==> src/rtl/gcd_controller_if.sv <==
// Handshake and datapath-control bundle between the GCD controller and its
// environment (operand source, result sink and the subtract-and-compare datapath).
interface gcd_controller_if #(parameter int WIDTH = 16);
  logic             op_valid;
  logic             op_ready;
  logic [WIDTH-1:0] op_a;
  logic [WIDTH-1:0] op_b;
  logic             lt;
  logic             gt;
  logic             eq;
  logic [WIDTH-1:0] res_in;
  logic             lda;
  logic             ldb;
  logic             sel1;
  logic             sel2;
  logic             selin;
  logic [WIDTH-1:0] dp_data;
  logic             out_valid;
  logic             out_ready;
  logic [WIDTH-1:0] result;
  logic [WIDTH-1:0] iter_count;
  logic             busy;

  modport master (
    input  op_valid, op_a, op_b, lt, gt, eq, res_in, out_ready,
    output op_ready, lda, ldb, sel1, sel2, selin, dp_data,
           out_valid, result, iter_count, busy
  );

  modport slave (
    output op_valid, op_a, op_b, lt, gt, eq, res_in, out_ready,
    input  op_ready, lda, ldb, sel1, sel2, selin, dp_data,
           out_valid, result, iter_count, busy
  );
endinterface

==> src/rtl/gcd_controller.sv <==
// Sequencing FSM for the subtract-and-compare GCD datapath: loads both operands,
// steps one subtraction per cycle until equal, then hands the result back.
module gcd_controller #(
  parameter int WIDTH = 16
) (
  input  logic            clk,
  input  logic            rst,
  gcd_controller_if.master bus
);

  typedef enum logic [2:0] {
    S_IDLE, S_LOAD_A, S_LOAD_B, S_RUN, S_DONE
  } state_t;

  state_t           r_state;
  logic [WIDTH-1:0] r_a;
  logic [WIDTH-1:0] r_b;
  logic [WIDTH-1:0] r_result;
  logic [WIDTH-1:0] r_iter;

  logic w_gt;
  logic w_lt;
  logic w_step;
  logic w_zero_op;

  // Status is one-hot; anything that is not a clean gt/lt is treated as equal.
  assign w_gt      = bus.gt & ~bus.eq;
  assign w_lt      = bus.lt & ~bus.gt & ~bus.eq;
  assign w_step    = w_gt | w_lt;
  assign w_zero_op = (bus.op_a == '0) || (bus.op_b == '0);

  always_ff @(posedge clk) begin
    if (rst) begin
      r_state  <= S_IDLE;
      r_a      <= '0;
      r_b      <= '0;
      r_result <= '0;
      r_iter   <= '0;
    end else begin
      case (r_state)
        S_IDLE: if (bus.op_valid) begin
          r_a    <= bus.op_a;
          r_b    <= bus.op_b;
          r_iter <= '0;
          if (w_zero_op) begin
            r_result <= bus.op_a | bus.op_b;
            r_state  <= S_DONE;
          end else begin
            r_state  <= S_LOAD_A;
          end
        end
        S_LOAD_A: r_state <= S_LOAD_B;
        S_LOAD_B: r_state <= S_RUN;
        S_RUN: if (w_step) begin
          if (r_iter != '1) r_iter <= r_iter + WIDTH'(1);
        end else begin
          r_result <= bus.res_in;
          r_state  <= S_DONE;
        end
        S_DONE: if (bus.out_ready) r_state <= S_IDLE;
        default: r_state <= S_IDLE;
      endcase
    end
  end

  always_comb begin
    bus.lda     = 1'b0;
    bus.ldb     = 1'b0;
    bus.sel1    = 1'b0;
    bus.sel2    = 1'b0;
    bus.selin   = 1'b0;
    bus.dp_data = '0;
    case (r_state)
      S_LOAD_A: begin
        bus.selin   = 1'b1;
        bus.dp_data = r_a;
        bus.lda     = 1'b1;
      end
      S_LOAD_B: begin
        bus.selin   = 1'b1;
        bus.dp_data = r_b;
        bus.ldb     = 1'b1;
      end
      S_RUN: begin
        if (w_gt) begin
          bus.sel2 = 1'b1;
          bus.lda  = 1'b1;
        end else if (w_lt) begin
          bus.sel1 = 1'b1;
          bus.ldb  = 1'b1;
        end
      end
      default: ;
    endcase
  end

  assign bus.op_ready   = (r_state == S_IDLE);
  assign bus.out_valid  = (r_state == S_DONE);
  assign bus.busy       = (r_state == S_LOAD_A) || (r_state == S_LOAD_B) || (r_state == S_RUN);
  assign bus.result     = r_result;
  assign bus.iter_count = r_iter;

endmodule

==> src/flat_wrapper.sv <==
// flat-port wrapper written by rule: the top's interface ports become plain ports
module gcd_controller_flat 
#(
  parameter int WIDTH = 16
)
  (clk, rst, bus_op_valid, bus_op_a, bus_op_b, bus_lt, bus_gt, bus_eq, bus_res_in, bus_out_ready, bus_op_ready, bus_lda, bus_ldb, bus_sel1, bus_sel2, bus_selin, bus_dp_data, bus_out_valid, bus_result, bus_iter_count, bus_busy);
  gcd_controller_if #(.WIDTH(WIDTH)) bus_i ();
  input  logic clk;
  input  logic rst;
  input wire logic [$bits(bus_i.op_valid)-1:0] bus_op_valid;
  input wire logic [$bits(bus_i.op_a)-1:0] bus_op_a;
  input wire logic [$bits(bus_i.op_b)-1:0] bus_op_b;
  input wire logic [$bits(bus_i.lt)-1:0] bus_lt;
  input wire logic [$bits(bus_i.gt)-1:0] bus_gt;
  input wire logic [$bits(bus_i.eq)-1:0] bus_eq;
  input wire logic [$bits(bus_i.res_in)-1:0] bus_res_in;
  input wire logic [$bits(bus_i.out_ready)-1:0] bus_out_ready;
  output wire logic [$bits(bus_i.op_ready)-1:0] bus_op_ready;
  output wire logic [$bits(bus_i.lda)-1:0] bus_lda;
  output wire logic [$bits(bus_i.ldb)-1:0] bus_ldb;
  output wire logic [$bits(bus_i.sel1)-1:0] bus_sel1;
  output wire logic [$bits(bus_i.sel2)-1:0] bus_sel2;
  output wire logic [$bits(bus_i.selin)-1:0] bus_selin;
  output wire logic [$bits(bus_i.dp_data)-1:0] bus_dp_data;
  output wire logic [$bits(bus_i.out_valid)-1:0] bus_out_valid;
  output wire logic [$bits(bus_i.result)-1:0] bus_result;
  output wire logic [$bits(bus_i.iter_count)-1:0] bus_iter_count;
  output wire logic [$bits(bus_i.busy)-1:0] bus_busy;
  assign bus_i.op_valid = bus_op_valid;
  assign bus_i.op_a = bus_op_a;
  assign bus_i.op_b = bus_op_b;
  assign bus_i.lt = bus_lt;
  assign bus_i.gt = bus_gt;
  assign bus_i.eq = bus_eq;
  assign bus_i.res_in = bus_res_in;
  assign bus_i.out_ready = bus_out_ready;
  assign bus_op_ready = bus_i.op_ready;
  assign bus_lda = bus_i.lda;
  assign bus_ldb = bus_i.ldb;
  assign bus_sel1 = bus_i.sel1;
  assign bus_sel2 = bus_i.sel2;
  assign bus_selin = bus_i.selin;
  assign bus_dp_data = bus_i.dp_data;
  assign bus_out_valid = bus_i.out_valid;
  assign bus_result = bus_i.result;
  assign bus_iter_count = bus_i.iter_count;
  assign bus_busy = bus_i.busy;
  gcd_controller #(.WIDTH(WIDTH)) u_core (.clk(clk), .rst(rst), .bus(bus_i));
endmodule
==> config.mk <==
export PLATFORM = ihp-sg13g2
export DESIGN_NAME = gcd_controller_flat
export DESIGN_NICKNAME = d
export VERILOG_FILES = /design/src/rtl/gcd_controller_if.sv /design/src/rtl/gcd_controller.sv /design/src/flat_wrapper.sv
export SDC_FILE = /design/constraint.sdc
export NUM_CORES = 1
export LEC_CHECK = 0
export ABC_AREA = 0
export BUFFER_PORTS_ARGS = -buffer_cell sg13g2_buf_2
export CAP_MARGIN = 40
export CELL_PAD_IN_SITES_DETAIL_PLACEMENT = 0
export CELL_PAD_IN_SITES_GLOBAL_PLACEMENT = 1
export CORE_ASPECT_RATIO = 0.8
export CORE_MARGIN = 20
export CORE_UTILIZATION = 41
export CTS_CLUSTER_DIAMETER = 40
export DETAILED_ROUTE_END_ITERATION = 12
export PLACE_DENSITY_LB_ADDON = 0.05
export SLEW_MARGIN = 20
export SYNTH_ARGS = -nofsm -noshare
export SYNTH_HDL_FRONTEND = slang
export SYNTH_SLANG_ARGS = --single-unit
==> constraint.sdc <==
create_clock -name clk -period 1.43 [get_ports clk]
set_input_delay 0.2145 -clock clk [delete_from_list [all_inputs] [get_ports clk]]
set_output_delay 0.2145 -clock clk [all_outputs]
set_load 0.01 [all_outputs]
# Word-level counts from Yosys, hierarchy flattened
# Cells that the tools add are included.
[totals]
ff_bits = 67
inputBits = 55
wordCells = 58
out_inout_bits = 56
[op_classes]
n_reduce_logical = 12
muxes = 22
n_addsub = 1
n_bitwise = 7
n_eq_ne = 11
[ops]
columns = ["cell", "count"]
rows = [
  ["$mux W16", 6],
  ["$pmux W16 S2", 3],
  ["$logic_not A16 Y1", 2],
  ["$add A16 B1 Y16 const B", 1],
  ["$ne A16 B16 Y1 const B", 1],
  ["$or A16 B16 Y16", 1],
  ["$pmux W3 S5", 1],
  ["$mux W3", 4],
  ["$reduce_and A4 Y1", 2],
  ["$eq A3 B2 Y1 const B", 2],
  ["$mux W1", 6],
  ["$ne A2 B1 Y1 const B", 3],
  ["$ne A2 B2 Y1 const B", 3],
  ["$pmux W1 S2", 2],
  ["$and A1 B1 Y1", 3],
  ["$eq A3 B1 Y1 const B", 1],
  ["$eq A3 B3 Y1 const B", 1],
  ["$logic_not A3 Y1", 1],
  ["$logic_or A1 B1 Y1", 3],
  ["$reduce_and A3 Y1", 1],
  ["$not A1 Y1", 2],
  ["$reduce_and A2 Y1", 1],
  ["$reduce_bool A2 Y1", 1],
  ["$reduce_or A2 Y1", 1],
  ["$or A1 B1 Y1", 1],
]

# Longest topological paths before layout
# Gate-level depths: netlist of the first run.
[depth]
ltp_word = 6
ltp_mapped = 8
mapped_depth_nobuf = 5

# Worst setup path after synthesis of the first run
# OpenSTA, ideal clock, no wires.
[synth_timing]
path_type = "register to register"
from = "register u_core.r_iter[0] (netlist: u_core.bus.iter_count[0])"
to = "register u_core.r_iter[1] (netlist: u_core.bus.iter_count[1])"
path_buffers = 2
setup_slack_ps = 169
required_time_ps = 1313
path_stages_with_launch = 8
arrival_time_ps = 1144
setup_ps = 117
period_less_slack_ps = 1261
cell_sequence = "dfrbpq_1 > nand3_1 > nor4_2 > a22oi_1 > buf_4 > buf_8 > o21ai_1 > a21o_1"
[synth_between]
elab_chain_len = 4
elab_cells_between_ends = 7
cone_classes = "add/sub (1); eq/ne (2); mux (3); reduce/logical (1)"
[synth_rtl]
columns = ["item", "line", "text"]
rows = [
  ["start, declared", "gcd_controller.sv:19", "logic [WIDTH-1:0] r_iter;"],
  ["start signal, assigned", "gcd_controller.sv:55", "if (r_iter != '1) r_iter <= r_iter + WIDTH'(1);"],
  ["$add A16 B1 Y16", "gcd_controller.sv:55", ""],
  ["$mux W16", "gcd_controller.sv:55", ""],
  ["$mux W16", "gcd_controller.sv:54", "S_RUN: if (w_step) begin"],
  ["$pmux W16 S2", "gcd_controller.sv:40", "case (r_state)"],
]
# Several ways; a longest one is shown, not always the timed one. The select of a mux whose other input is x is not followed.
# A chain may end at the register's enable or synchronous reset.

# Worst setup path after layout of the first run
[layout_timing]
from = "register u_core.r_state[0]"
to = "output port bus_dp_data[5]"
[layout_between]
elab_chain_len = 2
elab_cells_between_ends = 3
cone_classes = "eq/ne (2); mux (1)"
[layout_rtl]
columns = ["item", "line", "text"]
rows = [
  ["start, declared", "gcd_controller.sv:15", "state_t r_state;"],
  ["start signal, assigned", "gcd_controller.sv:34", "r_state <= S_IDLE;"],
  ["start signal, assigned", "gcd_controller.sv:47", "r_state <= S_DONE;"],
  ["start signal, assigned", "gcd_controller.sv:49", "r_state <= S_LOAD_A;"],
  ["$eq A3 B2 Y1 / $eq A3 B1 Y1 (equally long branches)", "gcd_controller.sv:73", "case (r_state)"],
  ["$pmux W16 S2 *", "gcd_controller.sv:73", ""],
  ["end, declared", "flat_wrapper.sv:24", "output wire logic [$bits(bus_i.dp_data)-1:0] bus_dp_data;"],
]
# Mark *: on every way between the ends. The rest lies on a longest branch, timed or not.

==> results.toml, run 1 <==
[sta]
tightest_slew_ps = 298
relSlewSlack_pct = 88.1
hold_ws_ps = 96.8
slew_viol_final = 0
drv_fanout = 1
fin_setup_tns_ps = 0
fmax_mhz = 728
min_period_ps = 1370
rsz0062_at_grt = "yes"
setup_violations = 0
finClkSkew_ps = 5.06
finalHoldViolCount = 0
fin_crit_sh_pct = 96.1

[power_and_ir_drop]
p_per_area_nw_per_um2 = 809
total_power_uw = 7770
ir_drop_v = 0.0123
leakage_uw = 0.428

[setup_path]
crit_top_cell = "buf_8"
r2r_cells = 9
critPathLaunchType = "flop"
cp_cell_sequence = "nor2b_2 > and2_2 > buf_8 > buf_8 > a22oi_1 > inv_1 > buf_2"
ff2ff_setup_slack_ps = 110
worstSetupEndpointType = "output pin"
required_ps = 1220
path_max_fanout = 5
max_stage_delay_ps = 210
worstSetupPathType = "reg2out"
cp_slowest_cell = "dfrbpq_2"
worstPathArrival_ps = 1160

[die]
die_y_um = 155
core_area_sq_um = 15600
nWellTaps = 0
rows = 29
start_util_pct = 43.0
fp.dieW_um = 183
io-pin-count = 111
die_area_sq_um = 28300

[status]
status = "complete, but fails checks"
violations = "fanout limit"

[clock_tree]
cts.htree.levels = 4
cts-hold-fix-buffers = 0
clk_path_buf_depth = 2
clkLatencyLatePin_ps = 300
cts.sinks = 67
numCtsBuffers = 17
tritoncts = "built"
clk_pin_slew_ps = 30
cts_root_buf = "buf_8"

[synthesis]
yosysTopAreaCellShare_pct = 48.8
yosysWarnings = 1
synth_area_sq_um = 6720
ys_ff_latch = 67
netlist-cell-type-count = 32
yosys-top-cells-count = "nand2_1 (73), dfrbpq_1 (67), a21oi_1 (64)"
synth.largest_area_cell = "dfrbpq_1"
seq_area_frac_synth_pct = 48.8
syn_inst = 448
post-synth-top-count-cell = "nand2_1"
synth_ff_type = "dfrbpq_1"
avgSynthCellArea_sq_um = 15.0
synth_area_leaders = "dfrbpq_1 (49%), a21oi_1 (8.6%), nand2_1 (7.9%), nand4_1 (3.7%), o21ai_1 (3.5%)"

[grt]
first_global_vias = 4059
grt_antenna_before_repair = 0
grt_overflow_total = 0
track_usage_pct = 8.89
grt_pass1_wl_mm = 28.0
grt_max_degree = 17

[drt]
drt_iter0_drc = 141
ant_nets = 0
drt-metal2-wl_mm = 9.34
dr_wl_metal3_mm = 8.93
drcViolationCount = 0
dr_total_vias = 3921
wire_per_inst_um = 26.4
dr.pass1.iters = 4
wl_mm = 18.7
via_per_inst = 5.55
routed-wl-metal4_um = 378

[hold_path]
hp-class = "in2reg"
holdPathStages = 2

[flow_run]
drv_cap = 0

[placed_design]
hpwl_mm = 15.0
gp_congestion = 0.523
io_buffer_count = 110
dpl_cell_area_sq_um = 8520

[finish]
area_growth_pct = 43.0
layout-drive-gt1-share_pct = 24.4
diodes = 0
final_cell_area_sq_um = 9610
n_fill_cell = 884
nNetsFinal = 750
## power by group
group / switching (uW) / internal (uW)
clock: 710 / 1700
combinational: 1210 / 954
sequential: 145 / 3050
## critical path: cells and delay by family, from the launching register on
family | cells | cell delay [ps]
AND/OR/NAND/NOR | 2 | 280
AO/OA/AOI/OAI | 1 | 80
flip-flops | 1 | 210
buffers and inverters | 4 | 300
## per-stage QoR
step                      std cells  utilization, %  setup WS, ps
after floorplan                 514               -           169
after global placement          661            54.5          28.1
after detailed placement        661            54.5         -35.2
after CTS                       695            60.4          11.9
after global routing            706            61.5         -60.3
final                           706            61.5          55.6
## worst paths after layout
| check | from | endpoint |
|---|---|---|
| setup reg to reg | u_core.r_state[0] | u_core.bus.iter_count[10] |
| hold reg to reg | u_core.r_b[3] | u_core.r_b[3] |
| hold / removal | rst | u_core.bus.iter_count[6] |
| setup / recovery | u_core.r_state[0] | bus_dp_data[5] |
## layer usage
metal / track usage (%) / part of all wire [%]
Metal5: 0 / 0
Metal4: 0 / 2.0
Metal3: 15.4 / 48
Metal2: 20.7 / 50
## state kept, by name, summed over array words and instances, names as in the netlist
signal and flops:
u_core.r_state 3, u_core.r_a 16, u_core.bus.iter_count 16, u_core.r_b 16, u_core.bus.result 16
## area by class of cell
class	instances	area [sq um]	share of cell area, %
clock buffer	17	749	7.80
clock inverter	13	70.8	0.737
multi-input combinational	320	3040	31.7
timing repair buffer	194	1820	18.9
inverter	28	152	1.59
tie	67	486	5.06
sequential	67	3290	34.2
## cells by family (layout without fill, tap and decap cells)
logic type	Yosys count	after routing	share of synthesized area, %
multiplexers	2	2	0.594
flip-flops	67	67	48.8
buffers and inverters	60	252	6.24
other	1	67	0.108
AND/OR/NAND/NOR	202	202	27.5
AO/OA/AOI/OAI	116	116	16.7
## placed cells by master (no fill, tap or decap), drive strengths merged
master  instances
or3            18
or4             1
dfrbpq         67
a21oi          65
nor3           15
buf           211
tiehi          67
or2            20
a21o            5
and2            5
a221oi          3
nand2          74
nor4           12
inv            41
and3            2
mux2            2
o21ai          26
a22oi          17
nand2b          5
nor2           12
nor2b           7
nand4          23
nand3b          2
nand3           6
## repair_timing
action	in CTS	in global routing
setup endpoints to repair	21	34
setup buffers	4	11
pin swaps	1	13
endpoints found under the hold margin	0	0
gates resized for setup	12	15
Power figures use the tool's default switching activity.
==> run 2, diff against run 1 <==
CORE_ASPECT_RATIO = 0.7   (was 0.8)
==> results.toml, run 2 (synthesis gave the netlist of run 1 again) <==
[finish]
post_layout_nonfiller_instances = 700
mostFrequentLayoutCells = "buf_2 (121), nand2_1 (73), tiehi (67), a21oi_1 (64), dfrbpq_1 (64)"
n_fill_cell = 857
fin_util_pct = 61.2
area_growth_pct = 41.8
layout_commonest_cell = "buf_2"
nNetsFinal = 744
diodes = 0
layout-drive-gt1-share_pct = 23.4

[setup_path]
required_ps = 1220
worstSetupPathType = "reg2out"
r2r-end = "u_core.bus.iter_count[8]"
worstSetupEndpointType = "output pin"
worstReg2RegStart = "u_core.r_state[2]"
r2r_cells = 9
worstPathArrival_ps = 1210
ff2ff_setup_slack_ps = 80
critPathLaunchType = "flop"
path_max_fanout = 6

[placed_design]
io_buffer_count = 110
gp_congestion = 0.515
placedCellCount = 654
hpwl_mm = 14.7
preCtsSetupSlack_ps = -27.1

[die]
die_area_sq_um = 28400
die_y_um = 147
io-pin-count = 111
nWellTaps = 0
rows = 27
fp.dieW_um = 193
core_area_sq_um = 15600
start_util_pct = 43.1

[hold_path]
hold_end = "u_core.bus.iter_count[13]"
hp-class = "in2reg"
min_from = "rst"
holdPathStages = 2

[sta]
hold_ws_ps = 104
slew_viol_final = 0
tightest_slew_ps = 307
finalHoldViolCount = 0
min_period_ps = 1420
layout_setup_ws_ps = 6.53
fin_crit_sh_pct = 99.5
setup_violations = 0
drv_fanout = 1
rsz0062_at_grt = "yes"
fmax_mhz = 703
relSlewSlack_pct = 87.7
finClkSkew_ps = 4.44

[clock_tree]
tritoncts = "built"
cts.htree.levels = 4
clkLatencyLatePin_ps = 300
clk_pin_slew_ps = 30
numCtsBuffers = 17
cts_root_buf = "buf_8"
clk_path_buf_depth = 2
cts.sinks = 67
cts-hold-fix-buffers = 0

[grt]
use_metal2_pct = 19.9
use_metal4_pct = 0
grt_antenna_before_repair = 0
grt_overflow_total = 0
busiest_layer = "Metal2"
track_usage_pct = 8.72
first_global_vias = 4081
grt_max_degree = 17
grtUsagemetal3_pct = 15.4
grt_pass1_wl_mm = 27.5

[status]
status = "complete, but fails checks"
violations = "fanout limit"

[drt]
wire_per_inst_um = 26.1
drt_iter0_drc = 145
via_per_inst = 5.46
dr.pass1.iters = 6
wl_mm = 18.3
ant_nets = 0
drcViolationCount = 0
dr_total_vias = 3825

[power_and_ir_drop]
ir_drop_v = 0.00857
leakage_uw = 0.433
p_per_area_nw_per_um2 = 809

[flow_run]
drv_cap = 0
==> run 2: power breakdown <==
group,switching [uW],internal (uW),total [uW]
sequential,146,3050,3190
combinational,1200,920,2120
clock,698,1700,2400
==> run 2: area by class of cell <==
| cell class | instances | area [sq um] | area share, % |
|---|---|---|---|
| timing repair buffer | 188 | 1750 | 18.4 |
| tie | 67 | 486 | 5.10 |
| clock buffer | 17 | 749 | 7.86 |
| sequential | 67 | 3290 | 34.5 |
| inverter | 28 | 152 | 1.60 |
| multi-input combinational | 320 | 3030 | 31.8 |
| clock inverter | 13 | 70.8 | 0.743 |
==> run 2: what timing repair did <==
item,4_1_cts,5_1_grt
gates resized for setup,7,14
endpoints found under the setup margin,21,41
pin swaps,1,7
hold endpoints to repair,0,0
setup buffers,5,11
==> run 2: worst max-delay path by stage <==
| stage | start | endpoint | slack (ps) | cells past startpoint |
|---|---|---|---|---|
| detailed placement | bus_op_a[12] | u_core.bus.result[14] | -30 | 7 |
| finish | u_core.r_state[2] | bus_ldb | 7 | 6 |
| CTS | u_core.r_state[1] | bus_ldb | -0.9 | 6 |
| global route | u_core.r_state[2] | bus_ldb | -60 | 6 |
| global placement | bus_op_a[12] | u_core.bus.result[14] | 20 | 7 |
| floorplan | u_core.bus.iter_count[0] | u_core.bus.iter_count[1] | 170 | 7 |
==> run 2: metal layers <==
layer   share of wire [%]  routed length [um]
Metal5                  0                   0
Metal4                1.0                 183
Metal3                 49                8930
Metal2                 50                9190
==> run 2: through the flow <==
stage               TNS, ps  cell area [sq um]  total power, uW
detailed placement    -91.2               8470             5160
floorplan                 0               7200             4270
CTS                  -0.908               9370             7630
global route           -354               9530             8040
finish                    0               9530             7710
global placement          0               8470             5130
==> run 2: worst max-delay path, stage by stage (launching register included) <==
cell and delay, ps:
dfrbpq_2 200, nand3b_1 160, buf_2 120, buf_8 80
nor4_2 160, or2_1 120, buf_2 80
==> run 3, diff against run 2 <==
CORE_MARGIN = 24   (was 20)
CTS_BUF_LIST = sg13g2_buf_16   (was unset)
==> results.toml, run 3 (synthesis gave the netlist of run 1 again) <==
[status]
status = "complete, but fails checks"
violations = "fanout limit"

[power_and_ir_drop]
total_power_uw = 7490
p_per_area_nw_per_um2 = 804
leakage_uw = 0.433
ir_drop_v = 0.0264

[setup_path]
worstSetupEndpointType = "output pin"
cp_cell_sequence = "nand3b_1 > buf_1 > buf_2 > nor4_2 > or2_1 > buf_2"
max_stage_delay_ps = 230
worstPathArrival_ps = 1120
crit_top_cell = "buf_2"
cp_slowest_cell = "dfrbpq_1"
critPathLaunchType = "flop"
path_max_fanout = 8
required_ps = 1220
worstSetupPathType = "reg2out"

[sta]
relSlewSlack_pct = 90.1
fin_crit_sh_pct = 93.4
fmax_mhz = 749
finClkSkew_ps = 5.03
min_period_ps = 1340
slew_viol_final = 0
tightest_slew_ps = 248
rsz0062_at_grt = "yes"
setup_violations = 0
finalHoldViolCount = 0
drv_fanout = 1
hold_ws_ps = 191

[finish]
area_growth_pct = 38.6
fin_util_pct = 59.8
layout_commonest_cell = "buf_2"
n_fill_cell = 898
nNetsFinal = 728
diodes = 0
layout-drive-gt1-share_pct = 22.4
mostFrequentLayoutCells = "buf_2 (121), nand2_1 (73), tiehi (67), dfrbpq_1 (66), a21oi_1 (64)"

[hold_path]
hp-class = "in2reg"

[die]
io-pin-count = 111
rows = 27
nWellTaps = 0
die_y_um = 155
die_area_sq_um = 31200
fp.dieW_um = 201
core_area_sq_um = 15600
start_util_pct = 43.1

[drt]
wire_per_inst_um = 27.1
dr.pass1.iters = 4
drt_iter0_drc = 162
drcViolationCount = 0
via_per_inst = 5.53
ant_nets = 0
dr_total_vias = 3784
wl_mm = 18.6

[grt]
track_usage_pct = 8.05
grt_antenna_before_repair = 0
grt_overflow_total = 0
grt_pass1_wl_mm = 27.7
grt_max_degree = 17
first_global_vias = 3994

[clock_tree]
clkLatencyLatePin_ps = 210
cts_root_buf = "buf_16"
clk_path_buf_depth = 2
tritoncts = "built"
clk_pin_slew_ps = 20
numCtsBuffers = 17
cts.htree.levels = 4
cts.sinks = 67

[placed_design]
hpwl_mm = 15.4
gp_congestion = 0.521
io_buffer_count = 110

[flow_run]
drv_cap = 0
run 3: final timing paths:
kind                     startpoint                       end  slack [ps]  depth (start not counted)
setup / recovery  u_core.r_state[1]                   bus_ldb          90                          6
hold / removal                  rst  u_core.bus.iter_count[2]         190                          2
setup reg to reg  u_core.r_state[0]     u_core.bus.result[13]         100                          6
hold reg to reg       u_core.r_b[6]             u_core.r_b[6]         300                          2
run 3: repair_timing:
| action | in CTS | in global routing |
|---|---|---|
| setup buffers | 0 | 1 |
| gates resized for setup | 3 | 6 |
| hold buffers | 0 | 0 |
| pin swaps | 0 | 1 |
| hold endpoints to repair | 0 | 0 |
| endpoints found under the setup margin | 3 | 29 |
run 3: routing by layer:
metal | vias up | global-route usage, % | routed length, um
Metal5 | - | 0 | 0
Metal4 | 0 | 0 | 321
Metal3 | 65 | 14.3 | 9080
Metal2 | 1709 | 18.3 | 9160
Metal1 | 2010 | - | -
run 3: worst max-delay path: cells and delay by family, from the launching register on:
family | cells | cell delay [ps]
DFF | 1 | 230
buffers and inverters | 3 | 300
and+or+nand+nor | 3 | 370
run 3: per-stage QoR:
stage | std cells | setup TNS, ps | setup WS, ps | area [sq um]
after floorplan | 514 | 0 | 169 | 7200
after global placement | 653 | 0 | 18.5 | 8420
after detailed placement | 653 | -44.2 | -27.1 | 8420
after CTS | 683 | 0 | 3.85 | 9280
after global routing | 684 | -21.5 | -19.9 | 9310
final | 684 | 0 | 94.2 | 9310
run 3: power breakdown:
part	switching [uW]	total [uW]	internal [uW]
combinational	1140	1860	726
sequential	141	3190	3050
clock	697	2440	1740
run 3: final cells by class:
| cell class | instances | area [sq um] | share of cell area (%) |
|---|---|---|---|
| Multi-Input combinational cell | 320 | 3030 | 32.6 |
| Clock inverter | 13 | 70.8 | 0.760 |
| Sequential cell | 67 | 3280 | 35.3 |
| Inverter | 28 | 152 | 1.64 |
| Timing Repair Buffer | 172 | 1520 | 16.3 |
| Clock buffer | 17 | 771 | 8.28 |
| Tie cell | 67 | 486 | 5.22 |
